This design was run with a modified .lib file in place of the original IHP SG13G2 PDK's. Gate delays, capacitances and power were changed (see the excerpt below), so these are not the results of the original IHP SG13G2. The PDK's .lef, .gds and wire RC files are unchanged.

===== config.mk =====
export PLATFORM = ihp-sg13g2
export DESIGN_NAME = reaction_timer_mc
export DESIGN_NICKNAME = d
export VERILOG_FILES = /design/src/rtl/reaction_timer_pkg.sv /design/src/rtl/reaction_tick_gen.sv /design/src/rtl/reaction_timer_mc.sv
export SDC_FILE = /design/constraint.sdc
export NUM_CORES = 1
export LEC_CHECK = 0
export BUFFER_PORTS_ARGS = -buffer_cell sg13g2_buf_2
export CAP_MARGIN = 20
export CELL_PAD_IN_SITES_DETAIL_PLACEMENT = 1
export CELL_PAD_IN_SITES_GLOBAL_PLACEMENT = 1
export CORE_MARGIN = 22
export CORE_UTILIZATION = 52
export DETAILED_ROUTE_END_ITERATION = 6
export GPL_TIMING_DRIVEN = 0
export LIB_FILES = /design/modified/sg13g2_stdcell_typ_1p20V_25C.lib
export PLACE_DENSITY_LB_ADDON = 0.1
export SYNTH_ARGS = -nofsm -noshare
export SYNTH_HDL_FRONTEND = slang
export SYNTH_HIERARCHICAL = 1
export SYNTH_SLANG_ARGS = --single-unit

===== constraint.sdc =====
create_clock -name clk -period 8.6 [get_ports clk]
set_input_delay 1.29 -clock clk [delete_from_list [all_inputs] [get_ports clk]]
set_output_delay 1.29 -clock clk [all_outputs]
set_load 0.03 [all_outputs]

===== src/rtl/reaction_timer_pkg.sv =====
// Shared types and constants for the multi-channel reaction timer.
package reaction_timer_pkg;

  typedef enum logic [1:0] {
    ST_IDLE = 2'd0,
    ST_WAIT = 2'd1,
    ST_RUN  = 2'd2,
    ST_DONE = 2'd3
  } state_t;

  localparam logic [15:0] LFSR_SEED   = 16'hACE1;
  // x^16 + x^14 + x^13 + x^11 + 1, shift-left Fibonacci form
  localparam logic [15:0] LFSR_TAPS   = 16'hB400;
  localparam logic [31:0] FALSE_START = '1;

  function automatic logic [15:0] lfsr_step(input logic [15:0] s);
    return {s[14:0], ^(s & LFSR_TAPS)};
  endfunction

endpackage


===== src/rtl/reaction_tick_gen.sv =====
// Millisecond tick prescaler; tick_o pulses once every TICK_DIV cycles, restarted by clr_i.
module reaction_tick_gen #(
  parameter int unsigned TICK_DIV = 50000
) (
  input  logic clk,
  input  logic reset,
  input  logic clr_i,
  output logic tick_o
);

  localparam int unsigned PW = (TICK_DIV > 1) ? $clog2(TICK_DIV) : 1;
  localparam logic [PW-1:0] LAST = PW'(TICK_DIV - 1);

  logic [PW-1:0] cnt_q;

  always_ff @(posedge clk) begin
    if (!reset || clr_i) begin
      cnt_q <= '0;
    end else if (cnt_q == LAST) begin
      cnt_q <= '0;
    end else begin
      cnt_q <= cnt_q + PW'(1);
    end
  end

  assign tick_o = (cnt_q == LAST);

endmodule


===== src/rtl/reaction_timer_mc.sv =====
// Multi-channel reaction timer: random pre-delay, led stimulus, per-channel ms results and winner.
// Optional false-start detection during WAIT is enabled by defining EARLY_PRESS_DETECT_EN.
module reaction_timer_mc
  import reaction_timer_pkg::*;
#(
  parameter int unsigned N_CH        = 2,
  parameter int unsigned CNT_W       = 14,
  parameter int unsigned TICK_DIV    = 50000,
  parameter int unsigned MIN_WAIT_MS = 1000,
  parameter int unsigned RAND_W      = 11,
  parameter int unsigned TIMEOUT_MS  = 9999
) (
  input  logic                  clk,
  input  logic                  reset,
  input  logic                  start,
  input  logic [N_CH-1:0]       stop,
  input  logic                  clear,
  output logic                  led,
  output logic [N_CH*CNT_W-1:0] times,
  output logic [N_CH-1:0]       stopped,
  output logic [2:0]            winner,
  output logic                  timeout,
  output logic                  done_tick
);

  localparam logic [CNT_W-1:0] TMO = CNT_W'(TIMEOUT_MS);

  state_t            state_q, state_d;
  logic              start_q, clear_q;
  logic [N_CH-1:0]   stop_q;
  logic              start_ev, clear_ev;
  logic [N_CH-1:0]   stop_ev;
  logic [15:0]       lfsr_q;
  logic              ms_tick;
  logic              state_chg;
  logic [CNT_W-1:0]  cnt_q, cnt_inc, wait_q;
  logic [N_CH-1:0]   stopped_q, fs_q, hit;
  logic [2:0]        winner_q;
  logic              timeout_q, done_q;
  logic              round_start, tmo_hit, all_done, all_fs;

  function automatic logic [2:0] first_idx(input logic [N_CH-1:0] v);
    logic [2:0] r;
    logic       found;
    r     = '0;
    found = 1'b0;
    for (int unsigned i = 0; i < N_CH; i++) begin
      if (v[i] && !found) begin
        r     = 3'(i);
        found = 1'b1;
      end
    end
    return r;
  endfunction

  always_ff @(posedge clk) begin
    if (!reset) begin
      start_q <= 1'b0;
      clear_q <= 1'b0;
      stop_q  <= '0;
      lfsr_q  <= LFSR_SEED;
    end else begin
      start_q <= start;
      clear_q <= clear;
      stop_q  <= stop;
      lfsr_q  <= lfsr_step(lfsr_q);
    end
  end

  assign start_ev = start & ~start_q;
  assign clear_ev = clear & ~clear_q;
  assign stop_ev  = stop & ~stop_q;

  reaction_tick_gen #(.TICK_DIV(TICK_DIV)) u_tick (
    .clk    (clk),
    .reset  (reset),
    .clr_i  (state_chg),
    .tick_o (ms_tick)
  );

  assign cnt_inc     = cnt_q + CNT_W'(1);
  assign round_start = start_ev && !clear_ev && (state_q == ST_IDLE || state_q == ST_DONE);
  assign tmo_hit     = (state_q == ST_RUN) && ms_tick && (cnt_inc >= TMO);
  assign hit         = stop_ev & ~stopped_q & ~fs_q & {N_CH{state_q == ST_RUN}};
  // False-started channels count as finished so the round can end without them.
  assign all_done    = &(stopped_q | fs_q | hit);
`ifdef EARLY_PRESS_DETECT_EN
  assign all_fs      = &(fs_q | (stop_ev & {N_CH{state_q == ST_WAIT}}));
`else
  assign all_fs      = 1'b0;
`endif

  always_comb begin
    state_d = state_q;
    if (clear_ev) begin
      state_d = ST_IDLE;
    end else begin
      unique case (state_q)
        ST_IDLE: if (start_ev) state_d = ST_WAIT;
        ST_WAIT: begin
          if (all_fs)                              state_d = ST_DONE;
          else if (ms_tick && (cnt_inc >= wait_q)) state_d = ST_RUN;
        end
        ST_RUN:  if (tmo_hit || all_done) state_d = ST_DONE;
        ST_DONE: if (start_ev) state_d = ST_WAIT;
        default: state_d = ST_IDLE;
      endcase
    end
  end

  assign state_chg = (state_d != state_q);

  always_ff @(posedge clk) begin
    if (!reset) begin
      state_q   <= ST_IDLE;
      cnt_q     <= '0;
      wait_q    <= '0;
      winner_q  <= '0;
      timeout_q <= 1'b0;
      done_q    <= 1'b0;
    end else begin
      state_q <= state_d;
      done_q  <= state_chg && (state_d == ST_DONE);
      if (state_chg) begin
        cnt_q <= '0;
      end else if (ms_tick && ((state_q == ST_WAIT) || (state_q == ST_RUN && cnt_q < TMO))) begin
        cnt_q <= cnt_inc;
      end
      if (round_start) begin
        wait_q <= CNT_W'(MIN_WAIT_MS) + CNT_W'(lfsr_q[RAND_W-1:0]);
      end
      if (clear_ev || round_start) begin
        winner_q  <= '0;
        timeout_q <= 1'b0;
      end else begin
        if (tmo_hit) timeout_q <= 1'b1;
        if (stopped_q == '0 && |hit) winner_q <= first_idx(hit);
      end
    end
  end

  for (genvar k = 0; k < N_CH; k++) begin : g_ch
    logic [CNT_W-1:0] t_q;
    logic             st_q;
`ifdef EARLY_PRESS_DETECT_EN
    localparam logic [CNT_W-1:0] FS_VAL = FALSE_START[CNT_W-1:0];
    logic fs_ch_q;
`endif

    always_ff @(posedge clk) begin
      if (!reset || clear_ev || round_start) begin
        t_q  <= '0;
        st_q <= 1'b0;
`ifdef EARLY_PRESS_DETECT_EN
        fs_ch_q <= 1'b0;
`endif
      end else if (hit[k]) begin
        t_q  <= tmo_hit ? TMO : cnt_q;
        st_q <= 1'b1;
      end else if (tmo_hit && !st_q && !fs_q[k]) begin
        t_q <= TMO;
`ifdef EARLY_PRESS_DETECT_EN
      end else if (state_q == ST_WAIT && stop_ev[k] && !fs_ch_q) begin
        fs_ch_q <= 1'b1;
        t_q     <= FS_VAL;
`endif
      end
    end

`ifdef EARLY_PRESS_DETECT_EN
    assign fs_q[k] = fs_ch_q;
`else
    assign fs_q[k] = 1'b0;
`endif
    assign stopped_q[k]               = st_q;
    assign times[k*CNT_W +: CNT_W]    = t_q;
  end

  assign led       = (state_q == ST_RUN);
  assign stopped   = stopped_q;
  assign winner    = winner_q;
  assign timeout   = timeout_q;
  assign done_tick = done_q;

endmodule


===== ihp-sg13g2_excerpts/config.mk =====
# Excerpt of ihp-sg13g2/config.mk
# The design's config.mk overrides what is set with ?=.
export DONT_USE_CELLS += \
sg13g2_lgcp_1 \
sg13g2_sighold \
sg13g2_slgcp_1 \
sg13g2_dfrbp_2
export IO_PLACER_V ?= Metal2
export IO_PLACER_H ?= Metal3
export CORE_MARGIN ?= 17.5
export PLACE_DENSITY ?= 0.65
export MIN_ROUTING_LAYER    ?= Metal2
export MAX_ROUTING_LAYER    ?= Metal5

===== ihp-sg13g2_excerpts/tech.lef =====
# Excerpt of ihp-sg13g2/lef/sg13g2_tech.lef
LAYER Metal2
  TYPE ROUTING ;
  DIRECTION VERTICAL ;
  PITCH 0.48 ;
  WIDTH 0.20 ;
END Metal2
LAYER Metal3
  TYPE ROUTING ;
  DIRECTION HORIZONTAL ;
  PITCH 0.42 ;
  WIDTH 0.20 ;
END Metal3
LAYER Metal4
  TYPE ROUTING ;
  DIRECTION VERTICAL ;
  PITCH 0.48 ;
  WIDTH 0.20 ;
END Metal4
LAYER Metal5
  TYPE ROUTING ;
  DIRECTION HORIZONTAL ;
  PITCH 0.42 ;
  WIDTH 0.20 ;
END Metal5
# Excerpt of ihp-sg13g2/lef/sg13g2_stdcell.lef
SITE CoreSite
  CLASS CORE ;
  SIZE 0.48 BY 3.78 ;
END CoreSite

===== ihp-sg13g2_excerpts/setRC.tcl =====
# Excerpt of ihp-sg13g2/setRC.tcl
# Resistance in kohm and capacitance in pF, per um of wire. Final timing uses extracted values instead.
set_layer_rc -layer Metal2 -resistance 2.53519E-03 -capacitance 1.69121E-04
set_layer_rc -layer Metal3 -resistance 1.54329E-03 -capacitance 1.82832E-04
set_layer_rc -layer Metal4 -resistance 6.31424E-04 -capacitance 1.66454E-04
set_layer_rc -layer Metal5 -resistance 6.84051E-04 -capacitance 8.57431E-05
set_wire_rc -signal -resistance 2.07259E-03 -capacitance 1.73072E-04
set_wire_rc -clock -resistance 2.48603E-03 -capacitance 1.44812E-04

===== ihp-sg13g2_excerpts/modified/cells.lib =====
/* modified .lib (not the original values) */
/* Excerpt of the modified library that the flow read. It holds, for a selection of cell families,
   the type with the most instances after synthesis of run 1. Some cells of the worst setup path
   after layout of run 1 are included. Some of that path's arcs have their delay table, with only
   the index points near the path's slews and loads. Of an arc's conditions, only those that set its
   delay on the path are kept. The other tables are samples, cut to their first index points.
   Everything else is left out. */
/* /design/modified/sg13g2_stdcell_typ_1p20V_25C.lib (modified) */
library (sg13g2_stdcell_typ_1p20V_25C) {
  delay_model : table_lookup;
  capacitive_load_unit (1,pf);
  leakage_power_unit : "1pW";
  time_unit : "1ns";
  voltage_unit : "1V";
  nom_voltage : 1.2;
  power_lut_template (POWER_7x7ds1) {
    variable_1 : input_transition_time;
    variable_2 : total_output_net_capacitance;
  }
  lu_table_template (TIMING_DELAY_7x7ds1) {
    variable_1 : input_net_transition;
    variable_2 : total_output_net_capacitance;
  }
  power_lut_template (passive_POWER_7x1ds1) {
    variable_1 : input_transition_time;
  }
  cell (sg13g2_a21oi_2) {
    area : 14.5152;
    pin (Y) {
      direction : "output";
      function : "!((A1*A2)+B1)";
      timing () {
        related_pin : "A1";
        timing_sense : negative_unate;
        timing_type : combinational;
        cell_fall (TIMING_DELAY_7x7ds1) {
          index_1 ("0.174, 0.3294, 0.6408");
          index_2 ("0.0468, 0.078");
          values ( \
            "0.348482, 0.460625", \
            "0.444222, 0.574897", \
            "0.586887, 0.751858" \
          );
        }
      }
    }
    pin (A1) {
      direction : "input";
      capacitance : 0.00720817;
      rise_capacitance : 0.00714006;
      fall_capacitance : 0.00727627;
    }
    pin (A2) {
      direction : "input";
      capacitance : 0.00753955;
      rise_capacitance : 0.00765249;
      fall_capacitance : 0.00742661;
    }
    pin (B1) {
      direction : "input";
      capacitance : 0.00699374;
      rise_capacitance : 0.00716925;
      fall_capacitance : 0.00681821;
    }
  }
  cell (sg13g2_a221oi_1) {
    area : 14.5152;
    cell_leakage_power : 67.8781;
    pin (Y) {
      direction : "output";
      function : "!((A1*A2)+(B1*B2)+C1)";
    }
    pin (A1) {
      direction : "input";
      capacitance : 0.00367852;
      rise_capacitance : 0.00364715;
      fall_capacitance : 0.00370989;
    }
    pin (A2) {
      direction : "input";
      capacitance : 0.00372306;
      rise_capacitance : 0.00378294;
      fall_capacitance : 0.0036632;
    }
    pin (B1) {
      direction : "input";
      capacitance : 0.00362642;
      rise_capacitance : 0.0036161;
      fall_capacitance : 0.00363673;
    }
    pin (B2) {
      direction : "input";
      capacitance : 0.00374553;
      rise_capacitance : 0.00382571;
      fall_capacitance : 0.00366537;
    }
    pin (C1) {
      direction : "input";
      capacitance : 0.00354132;
      rise_capacitance : 0.00363738;
      fall_capacitance : 0.00344525;
    }
  }
  cell (sg13g2_and2_1) {
    area : 9.072;
    cell_leakage_power : 67.4289;
    pin (X) {
      direction : "output";
      function : "(A*B)";
    }
    pin (A) {
      direction : "input";
      capacitance : 0.00249171;
      rise_capacitance : 0.00249348;
      fall_capacitance : 0.00248993;
    }
    pin (B) {
      direction : "input";
      capacitance : 0.0024854;
      rise_capacitance : 0.00253771;
      fall_capacitance : 0.00243309;
    }
  }
  cell (sg13g2_and4_1) {
    area : 14.5152;
    pin (X) {
      direction : "output";
      function : "(A*B*C*D)";
      timing () {
        related_pin : "C";
        timing_sense : positive_unate;
        timing_type : combinational;
        cell_rise (TIMING_DELAY_7x7ds1) {
          index_1 ("0.0966, 0.174, 0.3294, 0.6408");
          index_2 ("0.001, 0.0234");
          values ( \
            "0.313211, 0.472704", \
            "0.354422, 0.516107", \
            "0.419304, 0.587021", \
            "0.516076, 0.694302" \
          );
        }
      }
    }
    pin (A) {
      direction : "input";
      capacitance : 0.00232237;
      rise_capacitance : 0.00230927;
      fall_capacitance : 0.00233548;
    }
    pin (B) {
      direction : "input";
      capacitance : 0.00244587;
      rise_capacitance : 0.00247965;
      fall_capacitance : 0.00241208;
    }
    pin (C) {
      direction : "input";
      capacitance : 0.00244137;
      rise_capacitance : 0.00248427;
      fall_capacitance : 0.00239846;
    }
    pin (D) {
      direction : "input";
      capacitance : 0.00244917;
      rise_capacitance : 0.00250132;
      fall_capacitance : 0.002397;
    }
  }
  cell (sg13g2_buf_1) {
    area : 7.2576;
    cell_leakage_power : 97.079;
    pin (X) {
      direction : "output";
      function : "A";
    }
    pin (A) {
      direction : "input";
      capacitance : 0.00219549;
      rise_capacitance : 0.00222395;
      fall_capacitance : 0.00216703;
    }
  }
  cell (sg13g2_buf_8) {
    area : 23.5872;
    pin (X) {
      direction : "output";
      function : "A";
      timing () {
        related_pin : "A";
        timing_sense : positive_unate;
        timing_type : combinational;
        cell_fall (TIMING_DELAY_7x7ds1) {
          index_1 ("0.174, 0.3294, 0.6408");
          index_2 ("0.001, 0.1872");
          values ( \
            "0.169914, 0.263641", \
            "0.218517, 0.318891", \
            "0.285076, 0.398322" \
          );
        }
      }
    }
    pin (A) {
      direction : "input";
      capacitance : 0.00830881;
      rise_capacitance : 0.00844758;
      fall_capacitance : 0.00817004;
    }
  }
  cell (sg13g2_dfrbpq_1) {
    area : 48.9888;
    cell_leakage_power : 306.31;
    pin (Q) {
      direction : "output";
      function : "IQ";
      timing () {
        related_pin : "CLK";
        timing_sense : non_unate;
        timing_type : rising_edge;
        cell_rise (TIMING_DELAY_7x7ds1) {
          index_1 ("0.0186, 0.0966");
          index_2 ("0.001, 0.0234");
          values ( \
            "0.192264, 0.272514", \
            "0.238476, 0.319433" \
          );
        }
      }
    }
    pin (CLK) {
      direction : "input";
      capacitance : 0.00321283;
      rise_capacitance : 0.00344445;
      fall_capacitance : 0.00294261;
      internal_power () {
        rise_power (passive_POWER_7x1ds1) {
          index_1 ("0.0186, 0.0966");
          values ( \
            "0.0100526, 0.00970106" \
          );
        }
      }
    }
    pin (D) {
      direction : "input";
      capacitance : 0.00164676;
      rise_capacitance : 0.00163505;
      fall_capacitance : 0.00165848;
    }
    pin (RESET_B) {
      direction : "input";
      capacitance : 0.00590053;
      rise_capacitance : 0.00591204;
      fall_capacitance : 0.00589092;
    }
    ff (IQ,IQN) {
      clear : "RESET_B'";
      clocked_on : "CLK";
      next_state : "D";
    }
  }
  cell (sg13g2_inv_1) {
    area : 5.4432;
    cell_leakage_power : 55.4428;
    pin (Y) {
      direction : "output";
      function : "!(A)";
      timing () {
        related_pin : "A";
        timing_sense : negative_unate;
        timing_type : combinational;
        cell_rise (TIMING_DELAY_7x7ds1) {
          index_1 ("0.0186, 0.0966");
          index_2 ("0.001, 0.0234");
          values ( \
            "0.027968, 0.11546", \
            "0.0541734, 0.173235" \
          );
        }
      }
    }
    pin (A) {
      direction : "input";
      capacitance : 0.00358431;
      rise_capacitance : 0.003649;
      fall_capacitance : 0.00351964;
    }
  }
  cell (sg13g2_mux2_1) {
    area : 18.144;
    cell_leakage_power : 174.901;
    pin (X) {
      direction : "output";
      function : "(!S*A0)+(S*A1)";
      timing () {
        related_pin : "A0";
        timing_sense : positive_unate;
        timing_type : combinational;
        cell_rise (TIMING_DELAY_7x7ds1) {
          index_1 ("0.0186, 0.0966");
          index_2 ("0.001, 0.0234");
          values ( \
            "0.123642, 0.234164", \
            "0.179222, 0.290264" \
          );
        }
      }
    }
    pin (A0) {
      direction : "input";
      capacitance : 0.00278055;
      rise_capacitance : 0.00282301;
      fall_capacitance : 0.00273808;
    }
    pin (A1) {
      direction : "input";
      capacitance : 0.00288461;
      rise_capacitance : 0.0029269;
      fall_capacitance : 0.00284232;
    }
    pin (S) {
      direction : "input";
      capacitance : 0.00505031;
      rise_capacitance : 0.00509659;
      fall_capacitance : 0.00500403;
    }
  }
  cell (sg13g2_nand2_1) {
    area : 7.2576;
    cell_leakage_power : 32.4982;
    pin (Y) {
      direction : "output";
      function : "!(A*B)";
    }
    pin (A) {
      direction : "input";
      capacitance : 0.00328996;
      rise_capacitance : 0.00333751;
      fall_capacitance : 0.00324241;
    }
    pin (B) {
      direction : "input";
      capacitance : 0.00339506;
      rise_capacitance : 0.00352947;
      fall_capacitance : 0.00326063;
    }
  }
  cell (sg13g2_nand3_1) {
    area : 9.072;
    pin (Y) {
      direction : "output";
      function : "!(A*B*C)";
      timing () {
        related_pin : "A";
        timing_sense : negative_unate;
        timing_type : combinational;
        cell_fall (TIMING_DELAY_7x7ds1) {
          index_1 ("0.174, 0.3294");
          index_2 ("0.001, 0.0234");
          values ( \
            "0.101904, 0.300272", \
            "0.128694, 0.370336" \
          );
        }
      }
    }
    pin (A) {
      direction : "input";
      capacitance : 0.00328294;
      rise_capacitance : 0.00332394;
      fall_capacitance : 0.00324193;
    }
    pin (B) {
      direction : "input";
      capacitance : 0.00343082;
      rise_capacitance : 0.003551;
      fall_capacitance : 0.00331064;
    }
    pin (C) {
      direction : "input";
      capacitance : 0.00339625;
      rise_capacitance : 0.00353428;
      fall_capacitance : 0.00325822;
    }
  }
  cell (sg13g2_nor2_1) {
    area : 7.2576;
    cell_leakage_power : 42.291;
    pin (Y) {
      direction : "output";
      function : "!(A+B)";
      timing () {
        related_pin : "A";
        timing_sense : negative_unate;
        timing_type : combinational;
        cell_rise (TIMING_DELAY_7x7ds1) {
          index_1 ("0.174, 0.3294, 0.6408");
          index_2 ("0.001, 0.0234");
          values ( \
            "0.0996544, 0.293619", \
            "0.11964, 0.354284", \
            "0.14373, 0.450511" \
          );
        }
      }
      internal_power () {
        related_pin : "B";
        rise_power (POWER_7x7ds1) {
          index_1 ("0.0186, 0.0966");
          index_2 ("0.001, 0.0234");
          values ( \
            "0.00264085, 0.00313479", \
            "0.00254223, 0.00283533" \
          );
        }
      }
    }
    pin (A) {
      direction : "input";
      capacitance : 0.0035576;
      rise_capacitance : 0.00352425;
      fall_capacitance : 0.00359094;
    }
    pin (B) {
      direction : "input";
      capacitance : 0.0034153;
      rise_capacitance : 0.00350154;
      fall_capacitance : 0.00332905;
    }
  }
  cell (sg13g2_o21ai_1) {
    area : 9.072;
    cell_leakage_power : 98.7792;
    pin (Y) {
      direction : "output";
      function : "!((A1+A2)*B1)";
      timing () {
        related_pin : "B1";
        timing_sense : negative_unate;
        timing_type : combinational;
        when : "(!A1 * A2)";
        cell_fall (TIMING_DELAY_7x7ds1) {
          index_1 ("0.174, 0.3294");
          index_2 ("0.0234, 0.039");
          values ( \
            "0.286068, 0.386372", \
            "0.361017, 0.478476" \
          );
        }
      }
    }
    pin (A1) {
      direction : "input";
      capacitance : 0.00428187;
      rise_capacitance : 0.00439951;
      fall_capacitance : 0.00416423;
    }
    pin (A2) {
      direction : "input";
      capacitance : 0.00424256;
      rise_capacitance : 0.00447998;
      fall_capacitance : 0.00400515;
    }
    pin (B1) {
      direction : "input";
      capacitance : 0.00407623;
      rise_capacitance : 0.00419052;
      fall_capacitance : 0.00396194;
    }
  }
  cell (sg13g2_or2_1) {
    area : 9.072;
    cell_leakage_power : 75.8307;
    pin (X) {
      direction : "output";
      function : "(A+B)";
      timing () {
        related_pin : "A";
        timing_sense : positive_unate;
        timing_type : combinational;
        cell_rise (TIMING_DELAY_7x7ds1) {
          index_1 ("0.0186, 0.0966");
          index_2 ("0.001, 0.0234, 0.039");
          values ( \
            "0.0620034, 0.134575, 0.182351", \
            "0.102883, 0.176031, 0.223865" \
          );
        }
      }
    }
    pin (A) {
      direction : "input";
      capacitance : 0.00241938;
      rise_capacitance : 0.00241011;
      fall_capacitance : 0.00242863;
    }
    pin (B) {
      direction : "input";
      capacitance : 0.00225118;
      rise_capacitance : 0.00230198;
      fall_capacitance : 0.00220036;
    }
  }
  cell (sg13g2_tiehi) {
    area : 7.2576;
    cell_leakage_power : 33.0977;
    pin (L_HI) {
      direction : "output";
      function : "1";
    }
  }
  cell (sg13g2_xnor2_1) {
    area : 14.5152;
    cell_leakage_power : 81.8021;
    pin (Y) {
      direction : "output";
      function : "!(A^B)";
      timing () {
        related_pin : "B";
        timing_sense : positive_unate;
        timing_type : combinational;
        when : "A";
        cell_fall (TIMING_DELAY_7x7ds1) {
          index_1 ("0.174, 0.3294");
          index_2 ("0.001, 0.0234, 0.039");
          values ( \
            "0.213319, 0.375461, 0.484593", \
            "0.264289, 0.430944, 0.539797" \
          );
        }
      }
      internal_power () {
        related_pin : "B";
        rise_power (POWER_7x7ds1) {
          index_1 ("0.0186, 0.0966");
          index_2 ("0.001, 0.0234");
          values ( \
            "0.0108979, 0.0108526", \
            "0.0104359, 0.0106519" \
          );
        }
      }
    }
    pin (A) {
      direction : "input";
      capacitance : 0.00708346;
      rise_capacitance : 0.00712527;
      fall_capacitance : 0.00704164;
    }
    pin (B) {
      direction : "input";
      capacitance : 0.00641127;
      rise_capacitance : 0.00643811;
      fall_capacitance : 0.00638443;
    }
  }
}

The following results are with the modified .lib, not the original.
* Cells and area after synthesis of run 1, for the excerpt's cell types *
instances and area
  library cell      number  area (µm²)
  dfrbpq_1          97      4751.9
  nor2_1            64      464.5
  inv_1             40      217.7
  xnor2_1           35      508.0
  buf_1             27      196.0
  o21ai_1           25      226.8
  a221oi_1          24      348.4
  nand2_1           21      152.4
  and2_1            16      145.2
  nand3_1           16      145.2
  buf_8             3       70.8
  and4_1            3       43.5
  or2_1             3       27.2
  tiehi             2       14.5
  mux2_1            1       18.1
  a21oi_2           1       14.5
  other types (18)  152     1694.0
  total             530     9038.7

* Worst setup path after layout of run 1, arc by arc *
Extracted parasitics: loads include the wires, and delays are computed at the effective capacitance, not at the whole load.

start of the path
  kind = reg2reg
  launch clock arrival = 0.4725 ns

arcs
  library cell  pins      transitions   wire delay to the input (ns)  input transition (ns)  load (pF)  arc delay (ns)
  dfrbpq_1      CLK to Q  rise to rise  0.0000                        0.0549                 0.0179     0.2744
  buf_16        A to X    rise to rise  0.0002                        0.0989                 0.0143     0.1319
  buf_1         A to X    rise to rise  0.0001                        0.0292                 0.0456     0.2470
  and4_1        C to X    rise to rise  0.0003                        0.2587                 0.0035     0.4081
  buf_2         A to X    rise to rise  0.0000                        0.0830                 0.0276     0.1743
  nand4_1       C to Y    rise to fall  0.0004                        0.0908                 0.0214     0.3195
  xnor2_1       B to Y    fall to fall  0.0002                        0.3195                 0.0111     0.3357
  a22oi_1       B1 to Y   fall to rise  0.0001                        0.1845                 0.0130     0.3153
  nand3_1       A to Y    rise to fall  0.0001                        0.2628                 0.0088     0.1948
  o21ai_1       A1 to Y   fall to rise  0.0001                        0.1536                 0.0236     0.4002
  a21oi_2       A1 to Y   rise to fall  0.0006                        0.3761                 0.0536     0.4945
  buf_8         A to X    fall to fall  0.0013                        0.3728                 0.0232     0.2399
  buf_1         A to X    fall to fall  0.0002                        0.0536                 0.0687     0.3044
  nor2b_1       A to Y    fall to rise  0.0005                        0.2934                 0.0237     0.3595
  o21ai_1       B1 to Y   rise to fall  0.0008                        0.3087                 0.0367     0.4487
  buf_8         A to X    fall to fall  0.0002                        0.3786                 0.0163     0.2374
  buf_1         A to X    fall to fall  0.0001                        0.0512                 0.0471     0.2378
  nor2_1        A to Y    fall to rise  0.0009                        0.2042                 0.0040     0.1308

at the end point
  arrival = 5.7326 ns
  data required time = 8.9092 ns
  slack = 3.1766 ns

The following results are with the modified .lib, not the original.
==> impl_metrics.tcl, run 1 <==
set metrics [dict create \
    outcome "complete, but fails checks" \
    violations "max-fanout violations" \
    criticalPathCategory "register to register" \
    dieArea_um2 30900 \
    clock_latency_ps 480 \
    num_rows 34 \
    synth_common_cells "dfrbpq_1, nor2_1, inv_1" \
    synth.avg_cell_area_um2 17.1 \
    stdcell_area_um2 10700 \
    worstHoldPathCells 1 \
    r2r_end "u_tick/cnt_q[1]$_SDFF_PP0_" \
    grt_max_degree 17 \
    drt_iter0_markers 204 \
    ctsResizeCount 0 \
    cts_tree "built" \
    fill_cells 1140 \
    postCtsSetupRepairBufs 0 \
    ys_seq_elements 97 \
    antenna_found_initial 0 \
    io_pins 42 \
    gp_congestion 0.530 \
    cp_common_cell "buf_1" \
    cp-end-kind "register" \
    synth_top_area_share_pct 52.6 \
    tightestPinTransition_ps 564 \
    numCtsBuffers 17 \
    postRouteAntennaNets 0 \
    min_from "lfsr_q[14]$_SDFF_PN0_" \
    synth_seq_area_share_pct 52.6 \
    r2r_cells 17 \
    wl_um 18000 \
    layout.nets 712 \
    hold-worst-slack_ps 374 \
    ctsHoldBuffers 0 \
    crit_chain "buf_16 > buf_1 > and4_1 > buf_2 > nand4_1 > xnor2_1 > a22oi_1 > nand3_1 > o21ai_1 > a21oi_2 > buf_8 > buf_1 > nor2b_1 > o21ai_1 > buf_8 > buf_1 > nor2_1" \
    slowest_delay_ps 490 \
    syn_inst 530 \
    antenna_cells 0 \
    required_ps 8910 \
    h-tree-depth 4 \
    setup_viol 0 \
    startpoint_type "register" \
    reg2reg_slack_ps 3180 \
    dp.final_hpwl_um 14100 \
    start_util_pct 53.5 \
    place_area_um2 10200 \
    ys.flop_type "dfrbpq_1" \
    finalSetupTns_ps 0 \
    grt_remaining_overflow 0 \
    leakage_nw 212 \
    arrival_ps 5730 \
    hp-class "register to register" \
    die_w_um 176 \
    drc 0 \
    numPortBuffers 39 \
    synth.cell_area_um2 9040 \
    grt.total_usage_pct 8.20 \
    grt_pass1_wl_um 29100 \
    finClkSkew_ps 6.29 \
    area_growth_syn_to_layout_pct 18.6 \
    utilization_pct 63.4 \
    clkTransAtPathRegs_ps 60 \
    ys_warn_count 4 \
    cts_max_path_buffers 2 \
    slew_headroom_pct 77.5 \
    period_needed_ps 5420 \
    firstDrtPassIters 4 \
    ys_types 34 \
    grt_pass1_vias 4378 \
    fin_crit_sh_pct 63.1 \
    taps 0 \
    yosys.area.top_type "dfrbpq_1" \
    die_y_um 176 \
    ir_drop_uv 1350 \
    cts-root-buf "buf_4" \
    powerDensity_nw_per_um2 82.7 \
    cp_max_fo 8 \
    multi_input_area_um2 3620 \
    core_um2 16900 \
    viasPerCell 5.75 \
    cts.sinks 97 \
    synthTopCellsByArea "dfrbpq_1, xnor2_1, nor2_1, a221oi_1, o21ai_1" \
    drive_gt1_share_pct 11.0 \
    seq_area_um2 4750 \
    rsz0062_at_grt "no" \
    wl_per_cell_um 25.1 \
    rr_startpoint "cnt_q[2]$_SDFFE_PP0P_" \
    vias 4137 \
    hold_path_end "lfsr_q[15]$_SDFF_PN1_" \
    finalPower_mw 0.886 \
    drv_fanout 1 \
    finalHoldViolations 0 \
    max_freq_ghz 0.184 \
    synth.most_common_cell "dfrbpq_1" \
    drv_cap 0 \
    slowest_stage "a21oi_2" \
    finalMaxSlewViolations 0 \
]
-- layout by cell type (no fill, tap or decap), drive strengths merged --
| master | n |
|---|---|
| nand2 | 21 |
| a22oi | 17 |
| mux2 | 1 |
| nor2 | 64 |
| and4 | 3 |
| nor2b | 12 |
| xnor2 | 35 |
| a221oi | 24 |
| dfrbpq | 97 |
| or3 | 2 |
| nand4 | 10 |
| xor2 | 8 |
| or2 | 3 |
| nand3 | 16 |
| nor3 | 31 |
| and2 | 16 |
| a21o | 8 |
| o21ai | 25 |
| nor4 | 9 |
| a21oi | 21 |
| buf | 117 |
| tiehi | 97 |
| inv | 55 |
| and3 | 4 |
| nand2b | 20 |
| nand3b | 1 |
| tielo | 2 |
-- layout make-up --
cell class	instances	area share, %
multi-input combinational	351	33.8
clock buffer	17	3.65
clock inverter	15	0.761
sequential	97	44.3
buffer	39	3.98
inverter	40	2.03
tie	99	6.70
timing repair buffer	61	4.79
-- stage by stage --
| step | instances | setup slack [ps] |
|---|---|---|
| after detailed placement | 687 | 3160 |
| after floorplan | 626 | 5200 |
| after global placement | 665 | 4380 |
| after global routing | 719 | 2730 |
| after CTS | 719 | 3110 |
| final | 719 | 3180 |
-- flip-flops by register name (all words and copies together) (netlist names) --
signal / cells
winner: 1
cnt_q: 14
start_q: 1
g_ch.st_q: 2
g_ch.t_q: 28
u_tick/cnt_q: 16
clear_q: 1
stop_q: 2
done_tick: 1
lfsr_q: 16
timeout: 1
wait_q: 12
state_q: 2
-- cells by family (layout without fill, tap and decap cells) --
group                     after synthesis  after routing  synth area share (%)
and+or+nand+nor                       212            212                  21.3
DFF                                    97             97                  52.6
AOI/OAI and AO/OA                      95             95                  11.7
buffers and inverters                  79            172                  7.13
xor gates and xnor gates               43             43                  6.91
other                                   3             99                 0.241
muxes                                   1              1                 0.201
-- routing by layer --
layer / track usage [%] / routed length, µm
Metal5: 0 / 0
Metal4: 0 / 413
Metal3: 11.8 / 7400
Metal2: 22.2 / 10200
-- worst max-delay path, delay by kind of cell (launching register included) --
family / cells / cell delay [ps]
AO/OA/AOI/OAI: 4 / 1660
buffers and inverters: 7 / 1570
flip-flops: 1 / 270
XOR/XNOR: 1 / 340
AND/OR/NAND/NOR: 5 / 1410
-- how the worst max path moves through the flow --
stage / to / startpoint / slack, ps
after global routing: u_tick/cnt_q[1]$_SDFF_PP0_ / cnt_q[2]$_SDFFE_PP0P_ / 2730
after detailed placement: u_tick/cnt_q[9]$_SDFF_PP0_ / cnt_q[2]$_SDFFE_PP0P_ / 3160
after floorplan: u_tick/cnt_q[11]$_SDFF_PP0_ / stop[1] / 5200
final: u_tick/cnt_q[1]$_SDFF_PP0_ / cnt_q[2]$_SDFFE_PP0P_ / 3180
after CTS: u_tick/cnt_q[9]$_SDFF_PP0_ / cnt_q[2]$_SDFFE_PP0P_ / 3110
after global placement: u_tick/cnt_q[1]$_SDFF_PP0_ / cnt_q[2]$_SDFFE_PP0P_ / 4380
-- power by group --
| group | switching (mW) | internal, mW | total [mW] |
|---|---|---|---|
| logic | 0.0308 | 0.0171 | 0.0480 |
| clock network | 0.128 | 0.143 | 0.272 |
| registers | 0.00613 | 0.561 | 0.567 |
| total | 0.165 | 0.721 | 0.886 |
(Power assumes the default switching activity.)
==> run 2, diff against run 1 <==
Settings changed: ABC_AREA set to 1, CORE_UTILIZATION 52 to 47.
Clock period 8.6 ns to 5.34 ns, I/O delays scaled along.
The following results are with the modified .lib, not the original.
==> run 2 against run 1 <==
Effect of this change:
- first-iteration DRC count shrank 47%
- the flow still finishes with violations (max-fanout violations)
- area after synthesis grew 0.34%
- total power grew 90%
- hold slack lost 32 ps
- maximum frequency grew 37%
- setup slack lost 1800 ps
- non-clock buffer count shrank 18
- cell count grew 14%
- utilization shrank 4.7 points
- sequential share of layout area shrank 1.5 points
- critical path type unchanged
- clock-buffer cell count is the same
==> impl_metrics.tcl, run 2 <==
set metrics [dict create \
    outcome "complete, but fails checks" \
    violations "max-fanout violations" \
    powerDensity_nw_per_um2 152 \
    postCtsSetupRepairBufs 0 \
    layout.nets 810 \
    intPower_mw 1.38 \
    ys_warn_count 4 \
    place_area_um2 10300 \
    power_frac_seq_pct 54.3 \
    ys.flop_type "dfrbpq_1" \
    stdcell_area_um2 11100 \
    ctsHoldBuffers 0 \
    vias 4164 \
    dp.final_hpwl_um 13400 \
    numCtsBuffers 17 \
    taps 0 \
    cts_tree "built" \
    leakage_nw 273 \
    tightestPinTransition_ps 503 \
    yosys.area.top_type "dfrbpq_1" \
    start_util_pct 48.0 \
    synth.cell_area_um2 9070 \
    arrival_ps 4220 \
    reg2reg_slack_ps 1370 \
    die_w_um 183 \
    ys_seq_elements 97 \
    largest_reg_flops 28 \
    criticalPathCategory "register to register" \
    synthTopCellsByArea "dfrbpq_1, nand2_1, inv_1, nor2_1, o21ai_1" \
    p_sw_mw 0.302 \
    h-tree-depth 4 \
    synth_top_area_share_pct 52.4 \
    clkTransAtPathRegs_ps 50 \
    grt_max_degree 17 \
    rsz0062_at_grt "no" \
    finalHoldViolations 0 \
    fin_crit_sh_pct 74.3 \
    hold-worst-slack_ps 342 \
    ir_drop_uv 2710 \
    drt_iter0_markers 108 \
    die_y_um 183 \
    drive_gt1_share_pct 12.2 \
    combPwrFrac_pct 4.3 \
    layout_commonest_cell "inv_1" \
    cts.sinks 97 \
    finClkSkew_ps 19.0 \
    drv_cap 0 \
    metal2_length_um 9950 \
    firstDrtPassIters 4 \
    drc 0 \
    ys_types 32 \
    wl_um 17000 \
    dieArea_um2 33500 \
    cp_max_fo 8 \
    clockPowerShare_pct 41.4 \
    worstHoldPathCells 2 \
    wl_metal3_um 6820 \
    clock_latency_ps 430 \
    cp-end-kind "register" \
    wl_per_cell_um 20.8 \
    setup_viol 0 \
    drv_fanout 1 \
    grt.total_usage_pct 7.21 \
    synth_seq_area_share_pct 52.4 \
    syn_inst 631 \
    cts_max_path_buffers 2 \
    gp_congestion 0.519 \
    postRouteAntennaNets 0 \
    io_pins 42 \
    top_regs "g_ch.t_q: 28 flops, lfsr_q: 16 flops, u_tick/cnt_q: 16 flops" \
    switching_share_pct 17.9 \
    hp-class "register to register" \
    r2r_cells 22 \
    ctsResizeCount 0 \
    viasPerCell 5.10 \
    antenna_found_initial 0 \
    grt_pass1_wl_um 27600 \
    cts-root-buf "buf_8" \
    dr.max_layer_used "Metal4" \
    synth.avg_cell_area_um2 14.4 \
    slew_headroom_pct 79.9 \
    wl_metal4_um 234 \
    grt_remaining_overflow 0 \
    finalSetupTns_ps 0 \
    period_needed_ps 3970 \
    num_rows 36 \
    core_um2 18900 \
    grt_pass1_vias 4463 \
    required_ps 5590 \
    max_freq_ghz 0.252 \
    startpoint_type "register" \
    top_register "g_ch.t_q" \
    antenna_cells 0 \
    area_growth_syn_to_layout_pct 22.3 \
    numPortBuffers 39 \
    synth.most_common_cell "nand2_1" \
    synth_common_cells "nand2_1, inv_1, dfrbpq_1" \
    finalMaxSlewViolations 0 \
    mostFrequentLayoutCells "inv_1, nand2_1, dfrbpq_1, tiehi, nor2_1" \
]
run 2: changes by cell type after synthesis, moves of 21 or more:
cell	previous run	this run
a221oi_1	24	0
inv_1	40	106
nand2_1	21	118
nor3_1	22	43
o21ai_1	25	47
xnor2_1	35	5
run 2: kinds of logic after synthesis:
kind of cell | synth area share [%]
AND/OR/NAND/NOR | 30.5
flip-flops | 52.4
AO/OA/AOI/OAI | 6.48
buffers and inverters | 9.42
XOR/XNOR | 0.960
other | 0.240
run 2: per-layer routing:
metal	global-route usage (%)	up-vias
Metal1	-	2292
Metal2	19.4	1823
Metal3	10.4	49
Metal4	0.0406	0
Metal5	0	-
run 2: stage by stage:
stage | setup WS (ps) | power (mW) | instances | util [%]
floorplan | 2190 | 0.978 | 727 | -
global placement | 1600 | 0.991 | 766 | 53.6
detailed placement | 1330 | 0.997 | 785 | 54.3
CTS | 1270 | 1.69 | 817 | 58.7
global route | 924 | 1.74 | 817 | 58.7
finish | 1370 | 1.68 | 817 | 58.7
run 2: critical path, stage by stage, from the launching register on:
cell and delay [ps]:
dfrbpq_1 310, nand2_2 150, nor3_2 210, nand3_1 250, nor2_2 200, nand2_2 140, nor2_2 130, nand2_2 90
xnor2_1 290, nand2_1 120, nand2b_2 170, nand3b_1 70, nand2_1 90, nand2_2 90, nand3_1 130, nand2_2 80
nand2_1 120, nor2_1 110, nor2b_1 290, inv_1 160, buf_1 170, buf_1 240, nor3_1 190
run 2: area by class of cell:
cell class	instances	area (µm²)
fillers	1333	7790
flip-flops and latches	97	4750
multi-input cells	398	3440
clock buffers	17	749
tie cells	99	719
inverters	109	599
repair buffers	58	492
plain buffers	24	256
clock inverters	15	81.6
run 2: path summary, 6_finish.rpt:
kind / start / endpoint
max reg2reg: cnt_q[0]$_SDFFE_PP0P_ / u_tick/cnt_q[11]$_SDFF_PP0_
min reg2reg: lfsr_q[11]$_SDFF_PN1_ / lfsr_q[12]$_SDFF_PN0_
max: cnt_q[0]$_SDFFE_PP0P_ / u_tick/cnt_q[11]$_SDFF_PP0_
min: lfsr_q[11]$_SDFF_PN1_ / lfsr_q[12]$_SDFF_PN0_
run 2: power groups by stage:
| stage | sequential, mW | clock [mW] | combinational, mW |
|---|---|---|---|
| after global placement | 0.925 | 0 | 0.0666 |
| final | 0.913 | 0.695 | 0.0726 |
| after floorplan | 0.923 | 0 | 0.0551 |
| after global routing | 0.913 | 0.740 | 0.0828 |
| after CTS | 0.913 | 0.709 | 0.0719 |
| after detailed placement | 0.925 | 0 | 0.0711 |
==> run 3, diff against run 2 <==
Settings changed: ABC_AREA 1 to 0, CORE_UTILIZATION 47 to 48.
Clock period 5.34 ns to 3.9 ns, I/O delays scaled along.
The following results are with the modified .lib, not the original.
==> run 3 against run 2 <==
Effect of this change:
- the flow still finishes with violations (max-fanout violations)
- combinational power up 52%
- final area down 1.2%
- total power up 16%
- clock power down 15%
- clock-buffer cell count unchanged
- first-iteration DRC count up 94%
- largest cell class unchanged
- largest power group unchanged
- highest routed layer is now Metal5
==> impl_metrics.tcl, run 3 (synthesized netlist as in run 1, its figures left out) <==
set metrics [dict create \
    finClkSkew_ps 6.89 \
    antenna_cells 0 \
    die_y_um 181 \
    top_regs "g_ch.t_q: 28 flops, lfsr_q: 16 flops, u_tick/cnt_q: 16 flops" \
    firstDrtPassIters 4 \
    cp_common_cell "buf_1" \
    wl_per_cell_um 23.4 \
    setup_viol 0 \
    grt_remaining_overflow 0 \
    worstHoldPathCells 2 \
    antenna_found_initial 0 \
    leakage_nw 266 \
    ir_drop_uv 1930 \
    grt.total_usage_pct 7.18 \
    violations "max-fanout violations" \
    h-tree-depth 4 \
    drv_fanout 1 \
    num_rows 36 \
    taps 0 \
    gp_congestion 0.507 \
    place_ws_ps -815 \
    outcome "complete, but fails checks" \
    largest_reg_flops 28 \
    cts.sinks 97 \
    cp_max_fo 8 \
    max_freq_ghz 0.271 \
    drt_iter0_markers 209 \
    r2r_cells 22 \
    cts_tree "built" \
    wl_metal3_um 6880 \
    clkTransAtPathRegs_ps 60 \
    die_w_um 181 \
    fin_crit_sh_pct 94.6 \
    io_pins 42 \
    tightestPinTransition_ps 457 \
    numCtsBuffers 17 \
    dieArea_um2 32800 \
    layout.nets 735 \
    grt_pass1_vias 4279 \
    start_util_pct 48.6 \
    core_um2 18600 \
    drc 0 \
    slowest_stage "dfrbpq_1" \
    wl_metal4_um 591 \
    grt_pass1_wl_um 27300 \
    powerDensity_nw_per_um2 178 \
    cp.depth 22 \
    arrival_ps 3960 \
    postRouteAntennaNets 0 \
    dp.final_hpwl_um 13200 \
    mostFrequentLayoutCells "dfrbpq_1, tiehi, nor2_1" \
    period_needed_ps 3690 \
    cp_top_family "buffers and inverters" \
    vias 4152 \
    cts_max_path_buffers 2 \
    metal2_length_um 9870 \
    slew_headroom_pct 81.8 \
    cts-root-buf "buf_4" \
    setup_ws_ps 209 \
    fill_cells 1273 \
    finalHoldViolations 0 \
    wl_um 17400 \
    cp-end-kind "register" \
    finalMaxSlewViolations 0 \
    slowest_delay_ps 280 \
    area_growth_syn_to_layout_pct 21.2 \
    path_buf_inv 15 \
    drive_gt1_share_pct 12.4 \
    required_ps 4170 \
    startpoint_type "register" \
    crit_chain "buf_16 > buf_2 > nand4_1 > buf_2 > buf_4 > buf_1 > nor3_2 > xnor2_1 > buf_1 > buf_1 > buf_1 > buf_1 > buf_1 > buf_1 > buf_1 > buf_1 > buf_1 > buf_1 > a22oi_1 > nand2_1 > or2_1 > a221oi_1" \
    hp-class "primary input to register" \
    numPortBuffers 39 \
    top_register "g_ch.t_q" \
    criticalPathCategory "register to register" \
    viasPerCell 5.60 \
    dr.max_layer_used "Metal5" \
    clock_latency_ps 480 \
    grt_max_degree 17 \
    ctsHoldBuffers 0 \
    utilization_pct 58.9 \
    drv_cap 0 \
]
## run 3: metal layers
| layer | GRT usage (%) | up-vias |
|---|---|---|
| Metal5 | 0 | - |
| Metal4 | 0 | 3 |
| Metal3 | 10.5 | 93 |
| Metal2 | 19.3 | 1871 |
| Metal1 | - | 2185 |
## run 3: worst reg2reg max path, stage by stage (launching register included)
cell and delay (ps):
dfrbpq_1 280, buf_16 140, buf_2 160, nand4_1 160, buf_2 170, buf_4 120, buf_1 220, nor3_2 220
xnor2_1 240, buf_1 150, buf_1 100, buf_1 110, buf_1 100, buf_1 110, buf_1 110, buf_1 100
buf_1 90, buf_1 90, buf_1 100, a22oi_1 180, nand2_1 150, or2_1 160, a221oi_1 240
## run 3: where the power goes
group | switching [mW] | internal, mW
Clock | 0.276 | 0.316
Sequential | 0.0128 | 1.24
Combinational | 0.0692 | 0.0411
Total | 0.358 | 1.59
## run 3: path summary, 6_finish.rpt
kind,startpoint,to,slack [ps]
min,stop[0],stop_q[0]$_SDFF_PN0_,350
max reg2reg,cnt_q[3]$_SDFFE_PP0P_,state_q[1]$_SDFF_PN0_,210
min reg2reg,lfsr_q[14]$_SDFF_PN0_,lfsr_q[15]$_SDFF_PN1_,360
max,cnt_q[3]$_SDFFE_PP0P_,state_q[1]$_SDFF_PN0_,210
## run 3: metrics by stage
step	instance area [µm²]	hold slack, ps	power (mW)	instances	setup TNS (ps)
detailed placement	10200	341	1.37	687	-11190
global placement	10100	327	1.37	665	-1070
global route	11000	299	2.02	742	-124
finish	11000	345	1.95	742	0
floorplan	9740	315	1.35	626	0
CTS	10800	319	1.97	726	0
## run 3: cell type report
| type | count | area, µm² | share of cell area (%) |
|---|---|---|---|
| inverter | 40 | 218 | 1.99 |
| buffer | 39 | 441 | 4.02 |
| clock buffer | 17 | 392 | 3.58 |
| multi-input combinational | 351 | 3640 | 33.2 |
| timing repair buffer | 84 | 713 | 6.51 |
| sequential | 97 | 4750 | 43.4 |
| clock inverter | 15 | 81.6 | 0.745 |
| tie | 99 | 719 | 6.56 |
## run 3: timing repair
item                       4_1_cts  5_1_grt
gates resized for setup          0       10
pin swaps                        3       12
setup buffers                    7       16
gates cloned                     0        0
setup endpoints to repair       24       15
